<file path="src/rtl/mips_multicycle_control.sv">
// Main control FSM for a multicycle MIPS datapath.
// It steps each instruction through fetch, decode, execute, memory and
// writeback, and drives the datapath selects and write enables.
// Memory accesses hold their state until mem_ready comes back.
// Optional feature: define MIPS_CTRL_BNE_EN to add branch-not-equal support.
// That adds the branch_ne output and the BRANCHNE state (13).
//
// Handshake: a memory request (mem_read / mem_write) is held stable while the
// FSM waits. The access completes in the first cycle where mem_ready=1, and
// the FSM moves on at the following clock edge. A FETCH completes on the same
// mem_ready cycle, so ir_write and pc_write are only asserted in that cycle.
module mips_multicycle_control (
  input  logic       clock,
  input  logic       reset,
  input  logic [5:0] opcode,
  input  logic       mem_ready,
  output logic       pc_write,
  output logic       branch,
`ifdef MIPS_CTRL_BNE_EN
  output logic       branch_ne,
`endif
  output logic       i_or_d,
  output logic       mem_read,
  output logic       mem_write,
  output logic       ir_write,
  output logic       reg_dst,
  output logic       mem_to_reg,
  output logic       reg_write,
  output logic       alu_src_a,
  output logic [1:0] alu_src_b,
  output logic [1:0] ula_operation,
  output logic [1:0] pc_src,
  output logic       illegal_op,
  output logic [3:0] state
);

  localparam logic [5:0] OP_RTYPE = 6'h00;
  localparam logic [5:0] OP_LW    = 6'h23;
  localparam logic [5:0] OP_SW    = 6'h2B;
  localparam logic [5:0] OP_BEQ   = 6'h04;
  localparam logic [5:0] OP_J     = 6'h02;
  localparam logic [5:0] OP_ADDI  = 6'h08;
`ifdef MIPS_CTRL_BNE_EN
  localparam logic [5:0] OP_BNE   = 6'h05;
`endif

  typedef enum logic [3:0] {
    S_RST      = 4'd0,
    S_FETCH    = 4'd1,
    S_DECODE   = 4'd2,
    S_MEMADR   = 4'd3,
    S_MEMRD    = 4'd4,
    S_MEMWB    = 4'd5,
    S_MEMWR    = 4'd6,
    S_EXEC     = 4'd7,
    S_ALUWB    = 4'd8,
    S_BRANCH   = 4'd9,
    S_ADDIEX   = 4'd10,
    S_ADDIWB   = 4'd11,
`ifdef MIPS_CTRL_BNE_EN
    S_JUMP     = 4'd12,
    S_BRANCHNE = 4'd13
`else
    S_JUMP     = 4'd12
`endif
  } state_t;

  state_t cur_state;
  state_t nxt_state;

  assign state = cur_state;

  // State register. Asynchronous reset forces RST, which decodes to all-zero
  // outputs, so no write enable survives past the reset edge.
  always_ff @(posedge clock or negedge reset) begin
    if (!reset) begin
      cur_state <= S_RST;
    end else begin
      cur_state <= nxt_state;
    end
  end

  // Next-state and output decode. The outputs are Moore outputs, except that
  // FETCH gates its PC and IR writes with mem_ready.
  always_comb begin
    nxt_state     = cur_state;
    pc_write      = 1'b0;
    branch        = 1'b0;
`ifdef MIPS_CTRL_BNE_EN
    branch_ne     = 1'b0;
`endif
    i_or_d        = 1'b0;
    mem_read      = 1'b0;
    mem_write     = 1'b0;
    ir_write      = 1'b0;
    reg_dst       = 1'b0;
    mem_to_reg    = 1'b0;
    reg_write     = 1'b0;
    alu_src_a     = 1'b0;
    alu_src_b     = 2'b00;
    ula_operation = 2'b00;
    pc_src        = 2'b00;
    illegal_op    = 1'b0;

    case (cur_state)
      S_RST: begin
        nxt_state = S_FETCH;
      end

      S_FETCH: begin
        mem_read  = 1'b1;
        alu_src_b = 2'b01;           // PC + 4
        if (mem_ready) begin
          ir_write  = 1'b1;
          pc_write  = 1'b1;
          nxt_state = S_DECODE;
        end
      end

      S_DECODE: begin
        alu_src_b = 2'b11;           // precompute the branch target
        case (opcode)
          OP_LW, OP_SW: nxt_state = S_MEMADR;
          OP_RTYPE:     nxt_state = S_EXEC;
          OP_BEQ:       nxt_state = S_BRANCH;
          OP_J:         nxt_state = S_JUMP;
          OP_ADDI:      nxt_state = S_ADDIEX;
`ifdef MIPS_CTRL_BNE_EN
          OP_BNE:       nxt_state = S_BRANCHNE;
`endif
          default: begin
            illegal_op = 1'b1;
            nxt_state  = S_FETCH;
          end
        endcase
      end

      S_MEMADR: begin
        alu_src_a = 1'b1;
        alu_src_b = 2'b10;
        // Opcode is looked at again here. If it is no longer a memory op,
        // the instruction is abandoned and a new fetch starts.
        if (opcode == OP_LW) begin
          nxt_state = S_MEMRD;
        end else if (opcode == OP_SW) begin
          nxt_state = S_MEMWR;
        end else begin
          nxt_state = S_FETCH;
        end
      end

      S_MEMRD: begin
        mem_read = 1'b1;
        i_or_d   = 1'b1;
        if (mem_ready) begin
          nxt_state = S_MEMWB;
        end
      end

      S_MEMWB: begin
        reg_write  = 1'b1;
        mem_to_reg = 1'b1;
        nxt_state  = S_FETCH;
      end

      S_MEMWR: begin
        mem_write = 1'b1;
        i_or_d    = 1'b1;
        if (mem_ready) begin
          nxt_state = S_FETCH;
        end
      end

      S_EXEC: begin
        alu_src_a     = 1'b1;
        ula_operation = 2'b10;
        nxt_state     = S_ALUWB;
      end

      S_ALUWB: begin
        reg_write = 1'b1;
        reg_dst   = 1'b1;
        nxt_state = S_FETCH;
      end

      S_BRANCH: begin
        alu_src_a     = 1'b1;
        ula_operation = 2'b01;
        branch        = 1'b1;
        pc_src        = 2'b01;
        nxt_state     = S_FETCH;
      end

      S_ADDIEX: begin
        alu_src_a = 1'b1;
        alu_src_b = 2'b10;
        nxt_state = S_ADDIWB;
      end

      S_ADDIWB: begin
        reg_write = 1'b1;
        nxt_state = S_FETCH;
      end

      S_JUMP: begin
        pc_write  = 1'b1;
        pc_src    = 2'b10;
        nxt_state = S_FETCH;
      end

`ifdef MIPS_CTRL_BNE_EN
      S_BRANCHNE: begin
        alu_src_a     = 1'b1;
        ula_operation = 2'b01;
        branch_ne     = 1'b1;
        pc_src        = 2'b01;
        nxt_state     = S_FETCH;
      end
`endif

      // Unused encodings keep every output at 0 and recover through FETCH.
      default: begin
        nxt_state = S_FETCH;
      end
    endcase
  end

endmodule
</file>
<file path="config.mk">
export PLATFORM = ihp-sg13g2
export DESIGN_NAME = mips_multicycle_control
export DESIGN_NICKNAME = d
export VERILOG_FILES = /design/src/rtl/mips_multicycle_control.sv
export SDC_FILE = /design/constraint.sdc
export NUM_CORES = 1
export LEC_CHECK = 0
export BUFFER_PORTS_ARGS = -buffer_cell sg13g2_buf_2
export CAP_MARGIN = 15
export CORE_AREA = 22 22 85 88
export DETAILED_ROUTE_END_ITERATION = 6
export DIE_AREA = 0 0 107 110
export SYNTH_ARGS = -nofsm -noshare
export SYNTH_HDL_FRONTEND = slang
export SYNTH_SLANG_ARGS = --single-unit
</file>
<file path="constraint.sdc">
create_clock -name clock -period 1.15 [get_ports clock]
set_clock_uncertainty 0.15 [all_clocks]
set_input_delay 0.1725 -clock clock [delete_from_list [all_inputs] [get_ports clock]]
set_output_delay 0.1725 -clock clock [all_outputs]
set_load 0.02 [all_outputs]
</file>
**Word-level counts from Yosys, hierarchy flattened**

Cells that the tools add are included.

- Add/sub/neg operators: 0
- $mul: 0
- Div/mod/pow operators: 0
- Magnitude comparators: 0
- Eq/ne operators: 20
- Shift-type cells: 0
- Mux-type cells: 23
- Bitwise gates (word level): 0
- Reduce and logical (&&, ||, !) cells: 9

Operator list:

| operator | number |
|---|---|
| 4-bit case mux with 7 select lines | 1 |
| 4-bit equality test (second input constant) | 5 |
| 4-bit case mux with 5 select lines | 1 |
| 4-bit by 3-bit equality test with 1-bit output (second input constant) | 4 |
| 6-bit equality test (second input constant) | 2 |
| 1-bit two-way mux | 12 |
| 4-bit two-way mux | 3 |
| 4-bit by 2-bit equality test with 1-bit output (second input constant) | 2 |
| 2-bit case mux with 2 select lines | 2 |
| 2-bit OR reduction | 4 |
| 6-bit by 2-bit equality test with 1-bit output (second input constant) | 1 |
| 6-bit by 3-bit equality test with 1-bit output (second input constant) | 1 |
| 6-bit by 4-bit equality test with 1-bit output (second input constant) | 1 |
| 6-bit logical NOT | 1 |
| 3-bit two-way mux | 2 |
| 2-bit inequality test (second input constant) | 3 |
| 2-bit case mux with 3 select lines | 1 |
| 6-bit OR reduction | 1 |
| 4-bit by 1-bit equality test with 1-bit output (second input constant) | 1 |
| 4-bit OR reduction | 1 |
| 3-bit AND reduction | 1 |
| 3-bit OR reduction | 1 |
| 1-bit case mux with 2 select lines | 1 |

- Bits in registers: 4
- Bits in latches: 0
- Memory bits (writable): 0
- Bits in read-only memories: 0
- Input bits: 9
- Output and inout port bits: 21
- Logic and storage cells: 53
- Memories kept: 0

**Longest topological paths before layout**

Gate-level depths: netlist of the first run.

- Depth in word-level cells: 4
- Mapped depth: 5
- Depth with buffers taken out: 4

**Worst setup path after synthesis of the first run**

Ideal clock, no wire load.

- Path type: reg2out
- Start point: reg cur_state[0], in the netlist state[0]
- End point: out pc_write
- Arrival time: 963 ps
- Required time: 827 ps
- Setup slack: -136 ps
- Stages on the path, launching flop included: 4
- Cell sequence: dfrbpq_1 -> buf_4 -> nor4_1 -> or2_1

- Longest elaborated chain between the ends: 2
- Elaborated cells on any way between the ends: 3
- Classes of those cells: eq/ne (2); mux (1)

Ends and longest elaborated chain:

| what | line | text |
|---|---|---|
| start, declared | 68 | `state_t cur_state;` |
| start signal, assigned | 79 | `cur_state <= nxt_state;` |
| 4-bit equality test or 4-bit by 1-bit equality test with 1-bit output (tied branches) | 105 | `case (cur_state)` |
| 1-bit case mux with 2 select lines (*) | 105 |  |
| end, declared | 17 | `output logic pc_write,` |

Every way passes the cells marked *; elsewhere a longest branch is shown, timed or not.

**Worst setup path in the final report of the first run**

- Start point: reg cur_state[0], in the netlist state[0]
- End point: out alu_src_b[0]

- Longest elaborated chain between the ends: 3
- Elaborated cells on any way between the ends: 6
- Classes of those cells: eq/ne (4); mux (1); reduce/logical (1)

Ends and longest elaborated chain:

| what | line | text |
|---|---|---|
| 4-bit by 2-bit equality test with 1-bit output or 4-bit equality test (tied branches) | 105 |  |
| 2-bit OR reduction (no source line) | -- |  |
| 2-bit case mux with 3 select lines (*) | 105 |  |
| end, declared | 30 | `output logic [1:0] alu_src_b,` |

Marks and branches as above.

==> impl_metrics.env, run 1 <==
export IMPL_synth_area_sq_um=973
export IMPL_period_minus_slack_ns=1.20
export IMPL_synth_area_per_cell_sq_um=12.0
export IMPL_maxCapViolations=0
export IMPL_use_metal4_pct=0
export IMPL_status="complete, but fails checks"
export IMPL_grtUsageTotal_pct=3.41
export IMPL_slew_headroom_pct=94.0
export IMPL_power_mw=1.19
export IMPL_dieArea_sq_um=11800
export IMPL_cts_max_level=1
export IMPL_post_route_period_util_pct=104
export IMPL_grt_pass1_vias=726
export IMPL_metal2_usage_pct=9.23
export IMPL_syn_num_nets=90
export IMPL_n_antenna_cell=0
export IMPL_p_leak_nw=165
export IMPL_die_h_um=110
export IMPL_grt_pass1_wl_mm=4.43
export IMPL_setup_tns_ns=-0.0487
export IMPL_cts_hold_buf=0
export IMPL_hold_violations=0
export IMPL_drtIter0Drc=50
export IMPL_drv_fanout=0
export IMPL_port_buffers=29
export IMPL_syn_to_final_growth_pct=58.6
export IMPL_wl_per_cell_um=23.0
export IMPL_cts_root_buf="buf_2"
export IMPL_vdd_drop_max_v=0.00400
export IMPL_worstMarginPinSlew_ns=0.150
export IMPL_fin_ws_ns=-0.0479
export IMPL_antenna_found_initial=0
export IMPL_cts_tree="built"
export IMPL_drive_gt1_share_pct=48.1
export IMPL_first_pass_iters=2
export IMPL_slew_viol_final=0
export IMPL_start_util_pct=24.1
export IMPL_gp_congestion=0.514
export IMPL_drt_antenna_violating_nets=0
export IMPL_grt_max_degree=8
export IMPL_power_density_nw_per_um2=770
export IMPL_seq_area_frac_synth_pct=20.2
export IMPL_cp_arrival_ns=0.88
export IMPL_setup_viol=2
export IMPL_multi_input_area_sq_um=733
export IMPL_violations="setup timing"
export IMPL_grt_overflow=0
export IMPL_clk_latency_ns=0.13
export IMPL_ys_warn_count=1
export IMPL_via_per_inst=5.36
export IMPL_clockBufferDepth=2
export IMPL_cts_clk_slew_worst_paths_ns=0.03
export IMPL_fmax_ghz=0.835
export IMPL_cts_sinks=4
export IMPL_path_class="reg2out"
export IMPL_critPathLaunchType="flip-flop"
export IMPL_synth_seq_cells=4
export IMPL_hp_class="in2async"
export IMPL_taps=0
export IMPL_regArea_sq_um=203
export IMPL_num_rows=17
export IMPL_end_kind="primary output"
export IMPL_required_ns=0.83
export IMPL_crit_fanout=6
export IMPL_hpwl_mm=2.32
export IMPL_n_fill_cell=279
export IMPL_ys_types=26
export IMPL_rsz0062_at_grt="yes"
export IMPL_syn_inst=81
export IMPL_top_usage_layer="Metal2"
export IMPL_cts_buffers=3
export IMPL_drc=0
export IMPL_finish_net_count=142
export IMPL_largest_reg_flops=4
export IMPL_core_area_sq_um=4040
export IMPL_postRouteWirelength_mm=3.01
export IMPL_die_x_um=107
export IMPL_io_pins=30
export IMPL_grt_use_metal3_pct=4.87
export IMPL_vias=702
-- metrics by stage --
| stage | hold WS (ns) | area (sq um) | utilization [%] | cells | setup slack (ns) |
|---|---|---|---|---|---|
| 4_1_cts | 0.0821 | 1390 | 34.5 | 125 | 0.00242 |
| 3_5_place_dp | 0.220 | 1260 | 31.2 | 116 | 0.0601 |
| 5_1_grt | 0.0822 | 1540 | 38.2 | 131 | -0.0983 |
| 2_1_floorplan | 0.120 | 991 | - | 81 | 0.00314 |
| 3_3_place_gp | 0.224 | 1260 | 31.2 | 116 | 0.0284 |
| 6_report | 0.0837 | 1540 | 38.2 | 131 | -0.0479 |
-- synthesized netlist by cell type --
| cell type | number | area [sq um] |
|---|---|---|
| nor2_1 | 11 | 79.8 |
| o21ai_1 | 10 | 90.7 |
| a21oi_1 | 7 | 63.5 |
| inv_1 | 6 | 32.7 |
| nor3_1 | 6 | 54.4 |
| nand2_1 | 5 | 36.3 |
| dfrbpq_1 | 4 | 196 |
| nand2b_2 | 4 | 58.1 |
| or2_1 | 4 | 36.3 |
| a21o_1 | 2 | 25.4 |
| a22oi_1 | 2 | 21.7 |
| buf_1 | 2 | 14.5 |
| buf_8 | 2 | 47.2 |
| nand3_1 | 2 | 18.1 |
| nor4_1 | 2 | 21.8 |
| xor2_1 | 2 | 29.0 |
| and3_1 | 1 | 12.7 |
| buf_4 | 1 | 14.5 |
| mux2_1 | 1 | 18.1 |
| nand2b_1 | 1 | 9.07 |
| nand3b_1 | 1 | 12.7 |
| nor2b_2 | 1 | 12.7 |
| nor3_2 | 1 | 16.3 |
| nor4_2 | 1 | 21.8 |
| or4_1 | 1 | 14.5 |
| xnor2_1 | 1 | 14.5 |
-- path summary, 6_finish.rpt --
kind | startpoint | to | slack (ns) | cells past startpoint
setup / recovery | state[0] | alu_src_b[0] | -0.05 | 5
min in group clock | opcode[4] | state[3] | 0.14 | 3
hold reg to reg | state[3] | state[0] | 0.25 | 2
hold / removal | reset | state[1] | 0.08 | 1
setup reg to reg | state[0] | state[1] | 0.09 | 5
max in group asynchronous | reset | state[3] | 0.74 | 1
-- cell type report --
| cell class | count | share of cell area [%] |
|---|---|---|
| timing repair buffer | 52 | 35.3 |
| inverter | 6 | 2.24 |
| sequential | 4 | 13.2 |
| multi-input combinational | 66 | 47.5 |
| clock buffer | 3 | 1.76 |
-- what timing repair did --
action                                  in CTS  in global routing
setup buffers                                6                  7
pin swaps                                    1                  4
endpoints found under the setup margin       7                 11
gates resized for setup                     13                 15
-- metal layers --
layer	vias up	wire [um]
Metal4	0	5
Metal3	2	1190
Metal5	-	0
Metal2	320	1810
Metal1	380	-
-- layout by cell type, fill, tap and decap left out --
master,Yosys,routed
a21oi_2,0,2
nand2_1,5,3
nor2_2,0,4
nor4_2,1,2
nor3_2,1,4
a22oi_1,2,2
o21ai_1,10,10
nor3_1,6,3
a21o_1,2,2
nor2_1,11,7
xnor2_1,1,1
nand3_1,2,2
nor2b_2,1,1
dfrbpq_2,0,4
or2_1,4,4
nand3b_1,1,1
xor2_1,2,2
buf_8,2,7
nor4_1,2,1
inv_1,6,5
a21oi_1,7,5
nand2b_1,1,1
mux2_1,1,1
and3_1,1,1
buf_2,0,32
nand2b_2,4,4
inv_2,0,1
or4_1,1,1
nand2_2,0,2
buf_1,2,16
-- logic make-up (layout without fill, tap and decap cells) --
logic type,Yosys count,after routing,share of synthesized area (%)
simple gates,41,41,41.6
compound gates,21,21,20.7
buf+inv,11,61,11.2
flops,4,4,20.2
xor+xnor,3,3,4.48
mux,1,1,1.87
-- report_power, final --
part / switching (mW) / internal (mW) / total [mW]
Combinational: 0.414 / 0.408 / 0.823
Clock: 0.0312 / 0.0507 / 0.0821
Sequential: 0.0359 / 0.247 / 0.283
-- worst max-delay path, stage by stage, from the launching register on --
cell,delay (ns)
dfrbpq_2,0.21
nand2b_2,0.16
buf_8,0.10
buf_1,0.08
a21oi_2,0.09
buf_8,0.10
No activity file was read; power rests on OpenSTA's default activity.
==> run 2: changes to the inputs <==
--- a/config.mk
+++ b/config.mk
@@ -6,10 +6,10 @@
 export NUM_CORES = 1
 export LEC_CHECK = 0
 export BUFFER_PORTS_ARGS = -buffer_cell sg13g2_buf_2
-export CAP_MARGIN = 15
 export CORE_AREA = 22 22 85 88
 export DETAILED_ROUTE_END_ITERATION = 6
 export DIE_AREA = 0 0 107 110
+export SETUP_SLACK_MARGIN = 0.2
 export SYNTH_ARGS = -nofsm -noshare
 export SYNTH_HDL_FRONTEND = slang
 export SYNTH_SLANG_ARGS = --single-unit
==> constraint.sdc (replaced) <==
create_clock -name clock -period 1.15 [get_ports clock]
set_clock_uncertainty 0.15 [all_clocks]
set_input_delay 0.0575 -clock clock [delete_from_list [all_inputs] [get_ports clock]]
set_output_delay 0.0575 -clock clock [all_outputs]
set_load 0.02 [all_outputs]
==> run 2 against run 1 <==
Effect of this change:
- the flow now finishes without violations
- hold slack lost 0.059 ns
- first-iteration DRC count is 34% higher
- sequential share of layout area shrank 0.90 points
- critical path type unchanged
==> impl_metrics.env, run 2 (same netlist as run 1, synthesis figures left out) <==
export IMPL_wl_metal2_mm=1.85
export IMPL_reg2reg_to="state[1]"
export IMPL_taps=0
export IMPL_cp_arrival_ns=0.87
export IMPL_slew_headroom_pct=94.6
export IMPL_largest_reg_flops=4
export IMPL_cts_root_buf="buf_2"
export IMPL_reg2reg_depth=5
export IMPL_cts_buffers=3
export IMPL_grt_pass1_vias=754
export IMPL_drive_gt1_share_pct=46.0
export IMPL_dieArea_sq_um=11800
export IMPL_wl_metal4_um=0
export IMPL_required_ns=0.94
export IMPL_period_minus_slack_ns=1.07
export IMPL_wl_metal3_mm=1.26
export IMPL_clk_latency_ns=0.15
export IMPL_gp_congestion=0.523
export IMPL_maxCapViolations=0
export IMPL_drv_fanout=0
export IMPL_worstMarginPinSlew_ns=0.135
export IMPL_rsz0062_at_grt="yes"
export IMPL_n_antenna_cell=0
export IMPL_core_area_sq_um=4040
export IMPL_placed_area_sq_um=1250
export IMPL_drc=0
export IMPL_post_route_period_util_pct=93.5
export IMPL_hold_path_startpoint="opcode[4]"
export IMPL_fin_ws_ns=0.0753
export IMPL_grt_overflow=0
export IMPL_hpwl_mm=2.34
export IMPL_setup_tns_ns=0
export IMPL_dp_slack_ns=0.146
export IMPL_start_util_pct=24.1
export IMPL_grtUsageTotal_pct=3.45
export IMPL_hp_class="in2reg"
export IMPL_vias=720
export IMPL_final_cell_mix="buf_2 (25), buf_1 (23), o21ai_1 (10), buf_8 (10)"
export IMPL_whs_endpoint="state[3]"
export IMPL_end_kind="primary output"
export IMPL_p_leak_nw=159
export IMPL_crit_fanout=5
export IMPL_hold_violations=0
export IMPL_clockBufferDepth=2
export IMPL_finalHoldWorstSlack_ns=0.0252
export IMPL_slew_viol_final=0
export IMPL_r2r_slack_ns=0.11
export IMPL_via_per_inst=5.26
export IMPL_r2r_start="state[0]"
export IMPL_drt_antenna_violating_nets=0
export IMPL_status="finished clean"
export IMPL_syn_to_final_growth_pct=70.1
export IMPL_final_cell_area_sq_um=1650
export IMPL_antenna_found_initial=0
export IMPL_postRouteWirelength_mm=3.10
export IMPL_cts_tree="built"
export IMPL_vdd_drop_max_v=0.00647
export IMPL_critPathLaunchType="flip-flop"
export IMPL_first_pass_iters=4
export IMPL_io_pins=30
export IMPL_wl_per_cell_um=22.7
export IMPL_cts_clk_slew_worst_paths_ns=0.03
export IMPL_die_h_um=110
export IMPL_power_density_nw_per_um2=700
export IMPL_drtIter0Drc=67
export IMPL_setup_viol=0
export IMPL_fmax_ghz=0.930
export IMPL_finish_net_count=148
export IMPL_grt_pass1_wl_mm=4.49
export IMPL_port_buffers=29
export IMPL_grt_max_degree=9
export IMPL_final_common_cell="buf_2"
export IMPL_min_path_cells=3
export IMPL_num_rows=17
export IMPL_path_class="reg2out"
export IMPL_die_x_um=107
export IMPL_cts_max_level=1
export IMPL_cts_sinks=4
-- run 2: repair_timing --
item | CTS | global route
setup endpoints to repair | 20 | 21
hold buffers | 1 | 0
gates resized for setup | 17 | 5
pin swaps | 8 | 9
setup buffers | 17 | 5
endpoints found under the hold margin | 4 | 0
-- run 2: worst max path at each step --
stage	start	to	slack, ns	cells past startpoint
after global routing	state[2]	reg_write	0.01	5
after CTS	state[2]	reg_write	0.08	5
after detailed placement	state[0]	state[1]	0.15	4
after floorplan	state[2]	reg_write	0.17	4
after global placement	state[0]	state[1]	0.17	4
final	state[2]	alu_src_a	0.08	5
-- run 2: cell type report --
class	count	area, sq um
multi-input cells	66	742
inverters	6	34.5
clock buffers	3	27.2
flip-flops and latches	4	203
fillers	280	2390
repair buffers	58	648
-- run 2: power by group --
part / switching (mW) / total, mW / internal (mW)
sequential: 0.0306 / 0.277 / 0.247
combinational: 0.413 / 0.788 / 0.375
clock: 0.0423 / 0.0935 / 0.0510
-- run 2: worst max-delay path: stages (launching register included) --
cell and delay, ns:
dfrbpq_2 0.21, nand2b_2 0.14, buf_1 0.09, o21ai_1 0.08, a21o_1 0.12, buf_2 0.10
-- run 2: routing by layer --
| layer | vias up | global-route usage [%] | share of wire (%) |
|---|---|---|---|
| Metal2 | 323 | 9.19 | 60 |
| Metal5 | - | 0 | 0 |
| Metal3 | 0 | 5.06 | 40 |
| Metal4 | 0 | 0 | 0 |
| Metal1 | 397 | - | - |
-- run 2: per-stage QoR --
stage / util (%) / power, mW / cells
2_1_floorplan: - / 0.692 / 81
3_3_place_gp: 31.0 / 0.861 / 111
3_5_place_dp: 31.0 / 0.871 / 111
4_1_cts: 38.5 / 1.13 / 132
5_1_grt: 41.0 / 1.23 / 137
6_report: 41.0 / 1.16 / 137
==> run 3: changes to the inputs <==
--- a/config.mk
+++ b/config.mk
@@ -6,9 +6,10 @@
 export NUM_CORES = 1
 export LEC_CHECK = 0
 export BUFFER_PORTS_ARGS = -buffer_cell sg13g2_buf_2
-export CORE_AREA = 22 22 85 88
+export CAP_MARGIN = 10
+export CORE_AREA = 18 18 81 84
 export DETAILED_ROUTE_END_ITERATION = 6
-export DIE_AREA = 0 0 107 110
+export DIE_AREA = 0 0 99 102
 export SETUP_SLACK_MARGIN = 0.2
 export SYNTH_ARGS = -nofsm -noshare
 export SYNTH_HDL_FRONTEND = slang
==> constraint.sdc (replaced) <==
create_clock -name clock -period 1.14 [get_ports clock]
set_clock_uncertainty 0.15 [all_clocks]
set_input_delay 0.057 -clock clock [delete_from_list [all_inputs] [get_ports clock]]
set_output_delay 0.057 -clock clock [all_outputs]
set_load 0.02 [all_outputs]
==> run 3 against run 2 <==
Effect of this change:
- design area grew 6.5%
- clock-buffer cell count unchanged
- critical path depth unchanged
- sequential share of layout area shrank 0.75 points
- cell count up 3.6%
- register-to-register slack hardly changed
- clock power is 2% higher
- non-clock buffer count increased by 5
- routed wire length up 5.1%
- die area fell by 14%
- first-iteration DRC count grew 25%
- combinational power rose by 21%
- critical endpoint unchanged
==> impl_metrics.env, run 3 (same netlist as run 1, synthesis figures left out) <==
export IMPL_fmax_ghz=0.925
export IMPL_cp_cell_sequence="nand2b_2 > buf_1 > o21ai_1 > a21o_1 > buf_8"
export IMPL_antenna_found_initial=0
export IMPL_drive_gt1_share_pct=54.9
export IMPL_grt_max_degree=8
export IMPL_r2r_start="state[0]"
export IMPL_cts_tree="built"
export IMPL_taps=0
export IMPL_wl_per_cell_um=23.0
export IMPL_path_class="reg2out"
export IMPL_grtUsageTotal_pct=4.34
export IMPL_status="finished clean"
export IMPL_hold_violations=0
export IMPL_finalHoldWorstSlack_ns=0.00866
export IMPL_worstMarginPinSlew_ns=0.135
export IMPL_grt_pass1_vias=781
export IMPL_drtIter0Drc=84
export IMPL_core_area_sq_um=4010
export IMPL_clockBufferDepth=2
export IMPL_placed_area_sq_um=1260
export IMPL_reg2reg_depth=4
export IMPL_hp_class="in2reg"
export IMPL_reg2reg_to="state[3]"
export IMPL_final_core_util_pct=43.9
export IMPL_via_per_inst=5.58
export IMPL_postRouteWirelength_mm=3.26
export IMPL_hold_path_startpoint="opcode[4]"
export IMPL_vias=792
export IMPL_finish_net_count=153
export IMPL_crit_slowest_cell="dfrbpq_2"
export IMPL_cts_clk_slew_worst_paths_ns=0.04
export IMPL_min_path_cells=3
export IMPL_setup_viol=0
export IMPL_end_kind="primary output"
export IMPL_power_density_nw_per_um2=764
export IMPL_setup_tns_ns=0
export IMPL_cts_root_buf="buf_2"
export IMPL_io_pins=30
export IMPL_gp_congestion=0.532
export IMPL_drv_fanout=0
export IMPL_r2r_slack_ns=0.12
export IMPL_cts_max_level=1
export IMPL_largest_reg_flops=4
export IMPL_period_minus_slack_ns=1.08
export IMPL_die_h_um=102
export IMPL_rsz0062_at_grt="yes"
export IMPL_final_cell_mix="buf_2 (32), buf_1 (19), buf_8 (11)"
export IMPL_num_rows=17
export IMPL_cts_sinks=4
export IMPL_critPathLaunchType="flip-flop"
export IMPL_whs_endpoint="state[3]"
export IMPL_die_x_um=99
export IMPL_vdd_drop_max_v=0.00276
export IMPL_final_common_cell="buf_2"
export IMPL_clk_latency_ns=0.15
export IMPL_final_cell_area_sq_um=1760
export IMPL_slew_headroom_pct=94.6
export IMPL_required_ns=0.93
export IMPL_drt_antenna_violating_nets=0
export IMPL_first_pass_iters=4
export IMPL_crit_buf_inv=2
export IMPL_n_antenna_cell=0
export IMPL_start_util_pct=24.3
export IMPL_syn_to_final_growth_pct=81.2
export IMPL_power_mw=1.35
export IMPL_drc=0
export IMPL_dieArea_sq_um=10100
export IMPL_p_leak_nw=157
export IMPL_n_fill_cell=251
export IMPL_grt_overflow=0
export IMPL_hpwl_mm=2.35
export IMPL_cts_buffers=3
export IMPL_crit_family="compound AO/OA/AOI/OAI gates"
export IMPL_maxCapViolations=0
export IMPL_slew_viol_final=0
export IMPL_post_route_period_util_pct=94.8
export IMPL_grt_pass1_wl_mm=4.84
export IMPL_crit_fanout=4
export IMPL_cp_arrival_ns=0.87
export IMPL_slowest_delay_ns=0.20
export IMPL_port_buffers=29
[run 3: power breakdown]
group	total [mW]	internal, mW	switching [mW]
Combinational	0.954	0.512	0.442
Sequential	0.297	0.249	0.0472
Clock	0.0951	0.0515	0.0435
[run 3: area by class of cell]
cell class              count  area (sq um)  area share, %
multi-input cells          66           762           43.3
repair buffers             63           720           40.9
flip-flops and latches      4           203           11.5
inverters                   6          49.0           2.78
clock buffers               3          27.2           1.54
[run 3: worst max-delay path by stage]
| stage | from | endpoint | slack (ns) | depth (start not counted) |
|---|---|---|---|---|
| CTS | state[2] | reg_write | 0.09 | 5 |
| detailed placement | state[2] | reg_write | 0.16 | 5 |
| global placement | state[2] | reg_write | 0.17 | 5 |
| global route | state[2] | alu_src_a | -0.003 | 5 |
| floorplan | state[0] | pc_write | 0.17 | 3 |
| finish | state[2] | alu_src_a | 0.06 | 5 |
[run 3: tightest hold or removal path, stage by stage]
cell and delay (ns):
buf_2 0.07, or4_1 0.10, o21ai_1 0.05
[run 3: timing repair]
item                       CTS  global route
setup buffers               25             2
hold buffers                 1             0
gates cloned                 0             0
setup endpoints to repair   19            20
gates resized for setup     25             8
hold endpoints to repair     4             0
pin swaps                   14             8
[run 3: per-stage QoR]
step | std cells | setup WS, ns
finish | 142 | 0.0588
global route | 142 | -0.00314
CTS | 140 | 0.0925
detailed placement | 111 | 0.163
global placement | 111 | 0.169
floorplan | 81 | 0.170
[run 3: per-layer routing]
layer	vias up	part of all wire [%]	wire [um]	global-route usage (%)
Metal1	402	-	-	-
Metal2	365	57	1860	12.1
Metal3	25	39	1270	5.91
Metal5	-	0	0	0
Metal4	0	4.1	134	0
